===== config.mk =====
export PLATFORM = asap7
export DESIGN_NAME = uart_tx_port
export DESIGN_NICKNAME = d
export VERILOG_FILES = /design/src/rtl/uart_tx_port.sv
export SDC_FILE = /design/constraint.sdc
export NUM_CORES = 1
export LEC_CHECK = 0
export ABC_AREA = 1
export BUFFER_PORTS_ARGS = -buffer_cell BUFx3_ASAP7_75t_R
export CORE_ASPECT_RATIO = 0.6
export CORE_UTILIZATION = 60
export CORNER = TC
export DETAILED_ROUTE_END_ITERATION = 10
export GPL_TIMING_DRIVEN = 0
export HOLD_SLACK_MARGIN = 6.0
export PLACE_DENSITY = 0.8
export SLEW_MARGIN = 20
export SYNTH_ARGS = -nofsm -noshare
export SYNTH_HDL_FRONTEND = slang
export SYNTH_SLANG_ARGS = --single-unit

===== constraint.sdc =====
# times in ps, capacitances in fF
create_clock -name clk -period 838 [get_ports clk]
set_input_delay 83.8 -clock clk [delete_from_list [all_inputs] [get_ports clk]]
set_output_delay 83.8 -clock clk [all_outputs]
set_load 2 [all_outputs]

===== src/rtl/uart_tx_port.sv =====
// Console output port that snoops data-memory writes to TX_ADDR and sends each
// 16-bit word as two 8N1 UART frames, low byte first, through a small word FIFO.
module uart_tx_port #(
  parameter int          CLKS_PER_BIT = 868,
  parameter logic [9:0]  TX_ADDR      = 10'h3FF,
  parameter int          FIFO_DEPTH   = 8
) (
  input  logic                         clk,
  input  logic                         rst,
  input  logic                         wr_en,
  input  logic [9:0]                   wr_addr,
  input  logic [15:0]                  wr_data,
  output logic                         tx,
  output logic                         busy,
  output logic                         fifo_full,
  output logic [$clog2(FIFO_DEPTH):0]  fifo_count,
  output logic                         overflow
);

  localparam int PTR_W  = $clog2(FIFO_DEPTH);
  localparam int CNT_W  = PTR_W + 1;
  localparam int BAUD_W = (CLKS_PER_BIT > 2) ? $clog2(CLKS_PER_BIT) : 1;

  localparam logic [BAUD_W-1:0] BAUD_LAST = BAUD_W'(CLKS_PER_BIT - 1);
  localparam logic [CNT_W-1:0]  DEPTH_C   = CNT_W'(FIFO_DEPTH);

  typedef enum logic [1:0] {
    S_IDLE,
    S_START,
    S_DATA,
    S_STOP
  } state_e;

  state_e              state_q, state_d;
  logic [BAUD_W-1:0]   baud_q, baud_d;
  logic [2:0]          bit_idx_q, bit_idx_d;
  logic                byte_sel_q, byte_sel_d;
  logic [15:0]         hold_q, hold_d;
  logic                tx_q, tx_d;
  logic [PTR_W-1:0]    head_q, head_d;
  logic [PTR_W-1:0]    tail_q, tail_d;
  logic [CNT_W-1:0]    count_q, count_d;
  logic                ovf_q, ovf_d;
  logic [15:0]         mem_q [FIFO_DEPTH];

  logic                push_req;
  logic                full;
  logic                push_ok;
  logic                pop;
  logic                has_word;
  logic                baud_done;
  logic [7:0]          cur_byte;

  // Fullness uses the pre-edge count, so a same-edge pop never makes room for a push.
  assign push_req  = wr_en && (wr_addr == TX_ADDR);
  assign full      = (count_q == DEPTH_C);
  assign push_ok   = push_req && !full;
  assign has_word  = (count_q != '0);
  assign baud_done = (baud_q == BAUD_LAST);
  assign cur_byte  = byte_sel_q ? hold_q[15:8] : hold_q[7:0];

  always_comb begin
    state_d    = state_q;
    baud_d     = baud_q;
    bit_idx_d  = bit_idx_q;
    byte_sel_d = byte_sel_q;
    hold_d     = hold_q;
    tx_d       = tx_q;
    pop        = 1'b0;

    if (state_q != S_IDLE) begin
      baud_d = baud_done ? '0 : baud_q + 1'b1;
    end

    case (state_q)
      S_IDLE: begin
        tx_d = 1'b1;
        if (has_word) begin
          pop        = 1'b1;
          state_d    = S_START;
          byte_sel_d = 1'b0;
          baud_d     = '0;
          tx_d       = 1'b0;
        end
      end
      S_START: begin
        if (baud_done) begin
          state_d   = S_DATA;
          bit_idx_d = 3'd0;
          tx_d      = cur_byte[0];
        end
      end
      S_DATA: begin
        if (baud_done) begin
          if (bit_idx_q == 3'd7) begin
            state_d = S_STOP;
            tx_d    = 1'b1;
          end else begin
            bit_idx_d = bit_idx_q + 3'd1;
            tx_d      = cur_byte[bit_idx_d];
          end
        end
      end
      S_STOP: begin
        if (baud_done) begin
          if (!byte_sel_q) begin
            state_d    = S_START;
            byte_sel_d = 1'b1;
            tx_d       = 1'b0;
          end else if (has_word) begin
            // Back-to-back words: the next start bit follows this stop bit directly.
            pop        = 1'b1;
            state_d    = S_START;
            byte_sel_d = 1'b0;
            tx_d       = 1'b0;
          end else begin
            state_d = S_IDLE;
            tx_d    = 1'b1;
          end
        end
      end
      default: begin
        state_d = S_IDLE;
        tx_d    = 1'b1;
      end
    endcase

    if (pop) begin
      hold_d = mem_q[head_q];
    end
  end

  always_comb begin
    head_d  = pop ? head_q + 1'b1 : head_q;
    tail_d  = push_ok ? tail_q + 1'b1 : tail_q;
    ovf_d   = ovf_q || (push_req && full);
    count_d = count_q;
    case ({push_ok, pop})
      2'b10:   count_d = count_q + 1'b1;
      2'b01:   count_d = count_q - 1'b1;
      default: count_d = count_q;
    endcase
  end

  always_ff @(posedge clk) begin
    if (rst) begin
      state_q    <= S_IDLE;
      baud_q     <= '0;
      bit_idx_q  <= 3'd0;
      byte_sel_q <= 1'b0;
      tx_q       <= 1'b1;
      head_q     <= '0;
      tail_q     <= '0;
      count_q    <= '0;
      ovf_q      <= 1'b0;
    end else begin
      state_q    <= state_d;
      baud_q     <= baud_d;
      bit_idx_q  <= bit_idx_d;
      byte_sel_q <= byte_sel_d;
      tx_q       <= tx_d;
      head_q     <= head_d;
      tail_q     <= tail_d;
      count_q    <= count_d;
      ovf_q      <= ovf_d;
    end
  end

  // Storage carries data only; the pointers and count decide what is valid.
  always_ff @(posedge clk) begin
    hold_q <= hold_d;
    if (push_ok) begin
      mem_q[tail_q] <= wr_data;
    end
  end

  assign tx         = tx_q;
  assign busy       = (state_q != S_IDLE);
  assign fifo_full  = full;
  assign fifo_count = count_q;
  assign overflow   = ovf_q;

endmodule


==> flow_summary.toml, run 1 <==
[hold_path]
hp-start = "wr_data[0]"
min_path_type = "primary input to register"

[floorplanning]
ios = 37
die-area_um2 = 268
die_h_um = 13.1
coreArea_um2 = 199
fp.dieW_um = 20.5
rows = 40
initial_core_util_pct = 61.7

[yosys]
yosysUniqueCellTypes = 37
yosysSeqAreaShare_pct = 40.9
syn_inst = 938
syn-num-nets = 968
synth_xor_area_share_pct = 0.131
ys_ff_latch = 172
synth_compound_area_share_pct = 29.5
synthTopCellsByArea = "DFFHQNx1 (41%), OAI21x1 (11%), NAND2x1 (8.8%)"
synth_area_um2 = 123
synth_fa_ha_area_share_pct = 0.166
synth_simple_gate_area_share_pct = 20.5
async_reset_ff_share_pct = 0
synthTopCellsByCount = "DFFHQNx1 (172), NAND2x1 (123), INVx1 (116)"
yosysMostFrequentCell = "DFFHQNx1"
synth_comb_area_leader = "compound AO/OA/AOI/OAI gates"
yosysTopAreaCellShare_pct = 40.9
yosysTopAreaCell = "DFFHQNx1"
ys_warn_count = 1
ys.flop_type = "DFFHQNx1"
post_synth.cell_area_avg_um2 = 0.131

[placement]
pre_cts_slack_ps = 482
dpl_cell_area_um2 = 128
io_buffers = 35
dp_hpwl_um = 1950
gp_congestion = 0.615

[timing]
setup_tns_ps = 0
fmax_ghz = 2.81
rsz0062_at_grt = "no"
setup_ws_ps = 482
slew_headroom_pct = 71.8
hold_viol = 0
finalCritPeriodShare_pct = 42.5
min_period_ps = 356
setup_violations = 0
worstMarginPinSlew_ps = 90.2
fin_worst_skew_ps = 7.07
finalMaxSlewViolations = 0

[global_route]
first_global_vias = 7337
grt_max_degree = 17
grt_pass1_wl_um = 3970
gr-total-overflow = 0
grt_usage_pct = 12.3

[critical_path]
cp_num_buf_inv = 1
critPathKind = "register to register"
crit_path_end_kind = "register"
start_kind = "register"
slowest_delay_ps = 73
r2r-start = "baud_q[0]$_SDFF_PP0_"
crit_arrival_ps = 428
crit_path_cell_trace = "NOR2x1 > NAND2x1 > NOR3x1 > AOI21x1 > NOR2x1 > FAx1 > INVx1 > OAI21x1 > NAND2x1 > AND2x2 > NOR2x1"
crit_top_cell = "NOR2x1"
cp-startpoint = "baud_q[0]$_SDFF_PP0_"
cp_max_fo = 6
critPathTopFamily = "simple AND/OR/NAND/NOR gates"
cp_data_required_time_ps = 909
critPathSlowestCell = "DFFHQNx1"

[clocking]
cts-hold-fix-buffers = 0
cts_setup_buffers = 0
cts_root_buf = "BUFx4"
clock-sinks = 172
post_cts_resize_count = 0
cts_buffer_depth = 2
clock_latency_ps = 87
htreeDepth = 4
cts_tree = "built"
clk_pin_slew_ps = 20
cts_buffers = 17

[finish]
antennaDiodeCount = 0
drive_above_1_share_pct = 17.9
n_fill_cell = 1026
synthToLayoutAreaGrowth_pct = 9.10
fin_area_um2 = 134
seq_area_um2 = 50.2
multiInputGateArea_um2 = 61.7
finalNetCount = 1022

[job]
cap_violations = 0

[pwr]
irDropWorstVdd_v = 0.00269
p_leak_uw = 0.132
p_per_area_mw_per_mm2 = 5930

[detailed_routing]
drtPass1Iterations = 5
drtIter0Drc = 276
ant_nets = 0
drt_wl_total_um = 2590
avgRoutedWirePerCell_um = 2.39
viasPerCell = 7.72
drc_errors = 0
num_vias = 8364

[status]
status = "complete, no violations"
## stage by stage
step                      hold slack [ps]  instances  utilization, %  total power [uW]
final                                25.5       1084            67.3               795
after global routing                 22.6       1084            67.3               815
after CTS                            24.9       1084            67.3               794
after detailed placement             51.8       1053            64.4               572
after global placement               51.3       1053            64.4               570
after floorplan                      50.1        938               -               525
## flip-flops by register name (all words and copies together) (netlist names)
signal	cells
mem_q	128
state_q	2
byte_sel_q	1
head_q	3
bit_idx_q	3
hold_q	16
tail_q	3
tx	1
fifo_count	4
baud_q	10
overflow	1
## worst register-to-register path: stages (launching register included)
cell	delay (ps)
DFFHQNx1	73
NOR2x1	36
NAND2x1	22
NOR3x1	23
AOI21x1	44
NOR2x1	28
FAx1	38
INVx1	20
OAI21x1	12
NAND2x1	15
AND2x2	23
NOR2x1	11
## cells in the final DEF (no fill, tap or decap), drive strengths merged
master,count
NOR2,85
OR3,6
AND4,1
OA211,6
AND2,11
OAI22,2
OAI21,113
AND3,20
OR4,4
AO22,1
AO221,32
INV,121
NOR3,4
OA22,17
AOI211,2
FA,1
BUF,120
OA21,6
AOI21,47
NAND3,6
AND5,1
XOR2,1
NAND2,130
AO21,95
DFFHQN,172
## power breakdown
group | total (uW) | leakage (uW) | switching [uW] | internal, uW
registers | 304 | 0.0373 | 19.7 | 284
logic | 263 | 0.0864 | 160 | 103
clock network | 228 | 0.00845 | 89.8 | 139
## path summary, 6_finish.rpt
path                                                    to  slack [ps]  cells past startpoint
worst min register to register       mem_q[7][4]$_DFFE_PP_          51                      1
worst min-delay path                 mem_q[1][0]$_DFFE_PP_          25                      3
worst max register to register  fifo_count[2]$_SDFFE_PP0P_         482                     11
worst max-delay path            fifo_count[2]$_SDFFE_PP0P_         482                     11
## kinds of logic after synthesis
kind of cell               after synthesis
AOI/OAI and AO/OA                      321
DFF                                    172
and+or+nand+nor                        268
xor gates and xnor gates                 1
adders and majority gates                1
buffers and inverters                  175
## layer usage
layer | GRT usage [%] | share of wire [%] | wire, um | up-vias
M3 | 19.2 | 38 | 992 | 583
M2 | 33.3 | 43 | 1100 | 4522
M1 | - | - | - | 3216
M5 | 2.62 | 1.8 | 47 | 0
M4 | 5.88 | 17 | 443 | 43
M7 | 0 | 0 | 0 | -
M6 | 0 | 0 | 0 | 0
## final cells by class
cell class	instances	share of cell area (%)
Multi-Input combinational cell	591	46.1
Inverter	120	4.03
Clock buffer	30	4.26
Clock inverter	1	0.0544
Sequential cell	172	37.5
Timing Repair Buffer	35	2.29
Buffer	55	4.07
Tap cell	80	1.74
Note: power is estimated with default switching activity, not from simulation.
==> run 2: changes to the inputs <==
Settings changed: CORE_UTILIZATION 60 to 56, PLACE_DENSITY 0.8 to 0.78.
Clock period 838 ps to 305 ps, I/O delays scaled along.
==> run 2 against run 1 <==
Hold slack worse by 13 ps. Sequential share of layout area down 2.0 points. Fmax up 20%. First-iteration DRC count up 1.8%. Clock skew down 1.1 ps. Routed wire length up 6.0%. Non-clock buffer count up 74. Core utilization down 1.9 points. Clock power rose to 2.6 times the previous value.
==> flow_summary.toml, run 2 (synthesis results as in run 1) <==
[status]
status = "complete, no violations"

[critical_path]
cp_data_required_time_ps = 375
cp_max_fo = 6
rr_endpoint = "tx$_SDFFE_PP1P_"
start_kind = "register"
r2r-start = "baud_q[6]$_SDFF_PP0_"
rrSetupSlack_ps = 7
crit_arrival_ps = 369
crit_path_end_kind = "register"
critPathKind = "register to register"
r2r_cells = 10

[hold_path]
whs_endpoint = "mem_q[7][8]$_DFFE_PP_"
hp-start = "wr_data[8]"
holdPathStages = 5
min_path_type = "primary input to register"

[global_route]
grt_usage_pct = 11.7
gr-total-overflow = 0
use_m2_pct = 32.1
first_global_vias = 7451
grtUsagem3_pct = 18.5
grt_pass1_wl_um = 4080
use_m4_pct = 5.01
grt-busiest-layer = "M2"
grt_max_degree = 17

[detailed_routing]
drc_errors = 0
viasPerCell = 7.52
avgRoutedWirePerCell_um = 2.36
m4_length_um = 474
wl_m2_um = 1140
m3_length_um = 1090
drt_wl_total_um = 2740
num_vias = 8733
drtPass1Iterations = 4
ant_nets = 0
drtIter0Drc = 281

[clocking]
cts_buffer_depth = 2
clk_pin_slew_ps = 17
clock-sinks = 172
cts_root_buf = "BUFx4"
cts_tree = "built"
htreeDepth = 4
cts_buffers = 17
clock_latency_ps = 86

[placement]
io_buffers = 35
pre_cts_slack_ps = -46.5
dp_cells = 1057
gp_congestion = 0.589
dp_hpwl_um = 1990

[timing]
slew_headroom_pct = 71.8
fmax_ghz = 3.35
worstMarginPinSlew_ps = 90.1
fin_worst_skew_ps = 6.01
setup_ws_ps = 6.88
finalCritPeriodShare_pct = 97.7
min_period_ps = 298
finalMaxSlewViolations = 0
rsz0062_at_grt = "yes"
hold_viol = 0
setup_violations = 0

[finish]
mostFrequentLayoutCell = "DFFHQNx1"
synthToLayoutAreaGrowth_pct = 15.2
largest_register_ffs = 128
finalNetCount = 1096
largest_register = "mem_q"
layout_common_cells = "DFFHQNx1 (171), INVx1 (113), OAI21x1 (113)"
antennaDiodeCount = 0
n_fill_cell = 1100
largestRegisters = "mem_q (128), hold_q (16), baud_q (10)"
drive_above_1_share_pct = 25.3
fin_cells = 1161

[pwr]
share_seq_of_total_power_pct = 37.7
p_leak_uw = 0.145
p_comb_share_pct = 35.2
p_per_area_mw_per_mm2 = 15600
irDropWorstVdd_v = 0.00921
p_clk_share_pct = 27.1
p_sw_uw = 753
p_sw_share_pct = 34.2
p_int_uw = 1450

[floorplanning]
die_h_um = 13.5
fp.dieW_um = 21.1
rows = 42
coreArea_um2 = 216
initial_core_util_pct = 56.8
ios = 37
die-area_um2 = 284

[job]
cap_violations = 0
==> run 2: cell count changes in the layout (fill, tap and decap cells not counted), sizes merged <==
cell and delta:
INV +1, BUF +72
==> run 2: worst max-delay path, cell delays in order (launching register included) <==
cell and delay [ps]:
DFFHQNx1 57, INVx1 25, NAND2x1 18, NOR2x1 18, NAND3x1 28, NAND2x1 38, NAND2x1 36, INVx1 19
NAND2x1 17, AOI21x1 12, OAI21x1 13
==> run 2: power by group through the flow <==
stage          registers [uW]  clock network, uW  logic (uW)
6_report                  829                598         775
5_1_grt                   832                619         814
4_1_cts                   830                599         752
3_5_place_dp              856                  0         719
3_3_place_gp              856                  0         714
2_1_floorplan             849                  0         596
==> run 2: metrics by stage <==
stage	instance area, um2	hold slack [ps]	setup TNS, ps	util [%]	power, uW
2_1_floorplan	123	34.9	-16.2	-	1440
3_3_place_gp	128	51.3	-47.5	59.4	1570
3_5_place_dp	128	51.8	-65.1	59.4	1570
4_1_cts	137	10.7	-3.57	63.4	2180
5_1_grt	141	9.84	-57.3	65.4	2260
6_report	141	12.8	0	65.4	2200
==> run 2: final cells by class <==
class / instances / area (um2) / area share (%)
timing repair buffer: 110 / 9.40 / 6.65
sequential: 172 / 50.2 / 35.5
inverter: 120 / 5.44 / 3.85
clock buffer: 28 / 5.23 / 3.70
buffer: 54 / 5.85 / 4.14
tap: 84 / 2.45 / 1.73
clock inverter: 2 / 0.175 / 0.124
multi-input combinational: 591 / 62.6 / 44.3
==> run 2: worst max path at each step <==
| stage | depth (start not counted) | slack (ps) | end | start |
|---|---|---|---|---|
| after floorplan | 11 | -16 | fifo_count[2]$_SDFFE_PP0P_ | baud_q[0]$_SDFF_PP0_ |
| after global placement | 11 | -43 | fifo_count[2]$_SDFFE_PP0P_ | baud_q[0]$_SDFF_PP0_ |
| after detailed placement | 11 | -46 | fifo_count[2]$_SDFFE_PP0P_ | baud_q[0]$_SDFF_PP0_ |
| after CTS | 11 | -4 | fifo_count[2]$_SDFFE_PP0P_ | fifo_count[0]$_SDFFE_PP0P_ |
| after global routing | 11 | -8 | fifo_count[2]$_SDFFE_PP0P_ | state_q[1]$_SDFFE_PP0P_ |
| final | 10 | 7 | tx$_SDFFE_PP1P_ | baud_q[6]$_SDFF_PP0_ |
==> run 2: timing repair <==
| item | in CTS | in global routing |
|---|---|---|
| setup buffers | 6 | 29 |
| endpoints found under the hold margin | 136 | 0 |
| gates cloned | 0 | 3 |
| hold buffers | 37 | 0 |
| gates resized for setup | 4 | 27 |
| setup endpoints to repair | 10 | 100 |
| pin swaps | 1 | 12 |
==> run 2: per-layer routing <==
layer / up-vias / part of all wire (%)
M7: - / 0
M1: 3363 / -
M3: 616 / 40
M4: 44 / 17
M6: 0 / 0.11
M2: 4708 / 42
M5: 2 / 1.2
==> run 3: changes to the inputs <==
Settings changed: CORE_UTILIZATION 56 to 60, PLACE_DENSITY 0.78 to 0.8.
Clock period 305 ps to 295 ps, I/O delays scaled along.
==> run 3 against run 2 <==
The flow now finishes with violations (setup timing). Core utilization up 7.6 points. Flip-flop and latch count unchanged. Critical path depth is 2 higher. Sequential share of layout area down 0.94 points. Global-route usage rose by 1.2 points. Setup slack worse by 22 ps. Fmax is 3.8% lower. Sequential power grew 3.4%. Critical path type unchanged.
==> flow_summary.toml, run 3 (synthesis results as in run 1) <==
[status]
status = "complete, but fails checks"
failed_checks = "setup timing"

[critical_path]
rrSetupSlack_ps = -15
start_kind = "register"
crit_path_end_kind = "register"
rr_endpoint = "fifo_count[2]$_SDFFE_PP0P_"
slowest_delay_ps = 55
cp_max_fo = 5
critPathSlowestCell = "DFFHQNx1"
crit_arrival_ps = 393
r2r-start = "fifo_count[2]$_SDFFE_PP0P_"
r2r_cells = 12
cp-startpoint = "fifo_count[2]$_SDFFE_PP0P_"
cp_data_required_time_ps = 378
crit_path_cell_trace = "BUFx3 > NAND2x1 > NOR2x2 > NOR3x1 > AOI21x1 > NOR2x1 > FAx1 > BUFx3 > OAI21x1 > NAND2x1 > AND2x2 > NOR2x1"
critPathKind = "register to register"

[timing]
min_period_ps = 310
hold_viol = 0
fin_worst_skew_ps = 5.65
slew_headroom_pct = 77.3
finalMaxSlewViolations = 0
setup_ws_ps = -14.7
rsz0062_at_grt = "yes"
hold_ws_ps = 10.6
finalCritPeriodShare_pct = 105
setup_violations = 47
worstMarginPinSlew_ps = 72.5
fmax_ghz = 3.23

[placement]
gp_congestion = 0.602
dp_hpwl_um = 1950
dp_cells = 1053
pre_cts_slack_ps = -59.0
io_buffers = 35

[hold_path]
hp-start = "wr_data[7]"
holdPathStages = 5
min_path_type = "primary input to register"
whs_endpoint = "mem_q[7][7]$_DFFE_PP_"

[pwr]
p_leak_uw = 0.153
p_per_area_mw_per_mm2 = 16300
irDropWorstVdd_v = 0.00942
p_total_uw = 2370

[clocking]
clock_latency_ps = 87
htreeDepth = 4
cts_root_buf = "BUFx4"
clock-sinks = 172
cts_buffers = 17
clk_pin_slew_ps = 18
cts_tree = "built"
cts_buffer_depth = 2

[detailed_routing]
ant_nets = 0
viasPerCell = 7.64
m4_length_um = 499
drtPass1Iterations = 4
avgRoutedWirePerCell_um = 2.41
drtIter0Drc = 286
num_vias = 8935
drt_wl_total_um = 2810
drc_errors = 0
wl_m2_um = 1150
m3_length_um = 1120

[finish]
finalNetCount = 1106
multiInputGateArea_um2 = 64.2
largest_register = "mem_q"
largestRegisters = "mem_q (128), hold_q (16), baud_q (10)"
mostFrequentLayoutCell = "DFFHQNx1"
layout_common_cells = "DFFHQNx1 (172), INVx1 (113), OAI21x1 (113)"
seq_area_um2 = 50.2
largest_register_ffs = 128
drive_above_1_share_pct = 28.4
final_util_pct = 73.0
n_fill_cell = 907
synthToLayoutAreaGrowth_pct = 18.3
antennaDiodeCount = 0
fin_cells = 1169

[floorplanning]
fp.dieW_um = 20.5
ios = 37
die_h_um = 13.1
rows = 40
die-area_um2 = 268
coreArea_um2 = 199
initial_core_util_pct = 61.7

[global_route]
gr-total-overflow = 0
first_global_vias = 7660
grt_pass1_wl_um = 4160
grt_usage_pct = 12.8
grt_max_degree = 17

[job]
cap_violations = 0
[run 3: changes by cell type in the layout (fill, tap and decap cells not counted), sizes merged]
cell and change:
BUF +6, INV +6
[run 3: power breakdown]
group          switching (uW)  internal, uW
combinational             489           349
sequential               50.9           806
clock                     277           393
total                     818          1550
[run 3: layout make-up]
type	instances	area share, %
Inverter	120	3.75
Tap cell	80	1.61
Timing Repair Buffer	125	7.85
Clock inverter	8	0.512
Multi-Input combinational cell	591	44.2
Buffer	49	3.85
Clock buffer	24	3.67
Sequential cell	172	34.6
[run 3: worst max-delay path: cells and delay by family (launching register included)]
kind	cells	cell delay, ps
AO/OA/AOI/OAI	2	37
AND/OR/NAND/NOR	7	128
adder cells (fa/ha/maj)	1	33
flip-flops	1	55
buffers and inverters	2	49
[run 3: stage by stage]
stage / setup TNS, ps / cell area [um2]
finish: -235 / 145
global route: -880 / 145
CTS: -14.9 / 139
detailed placement: -599 / 128
global placement: -432 / 128
floorplan: -26.2 / 123
[run 3: how the worst max path moves through the flow]
stage / endpoint / slack [ps] / depth (start not counted)
global route: fifo_count[2]$_SDFFE_PP0P_ / -26 / 11
CTS: fifo_count[2]$_SDFFE_PP0P_ / -15 / 12
detailed placement: fifo_count[2]$_SDFFE_PP0P_ / -59 / 11
floorplan: fifo_count[2]$_SDFFE_PP0P_ / -26 / 11
finish: fifo_count[2]$_SDFFE_PP0P_ / -15 / 12
global placement: fifo_count[2]$_SDFFE_PP0P_ / -53 / 11
[run 3: repair_timing]
item	4_1_cts	5_1_grt
endpoints found under the setup margin	112	126
gates resized for setup	11	70
setup buffers	16	28
endpoints found under the hold margin	136	0
hold buffers	36	0
cloned	1	9
pin swaps	5	12
[run 3: routing by layer]
layer / track usage (%) / up-vias / share of wire (%)
M4: 5.52 / 51 / 18
M7: 0 / - / 0
M1: - / 3385 / -
M5: 2.51 / 0 / 1.6
M3: 20.6 / 711 / 40
M2: 34.9 / 4788 / 41
M6: 0 / 0 / 0
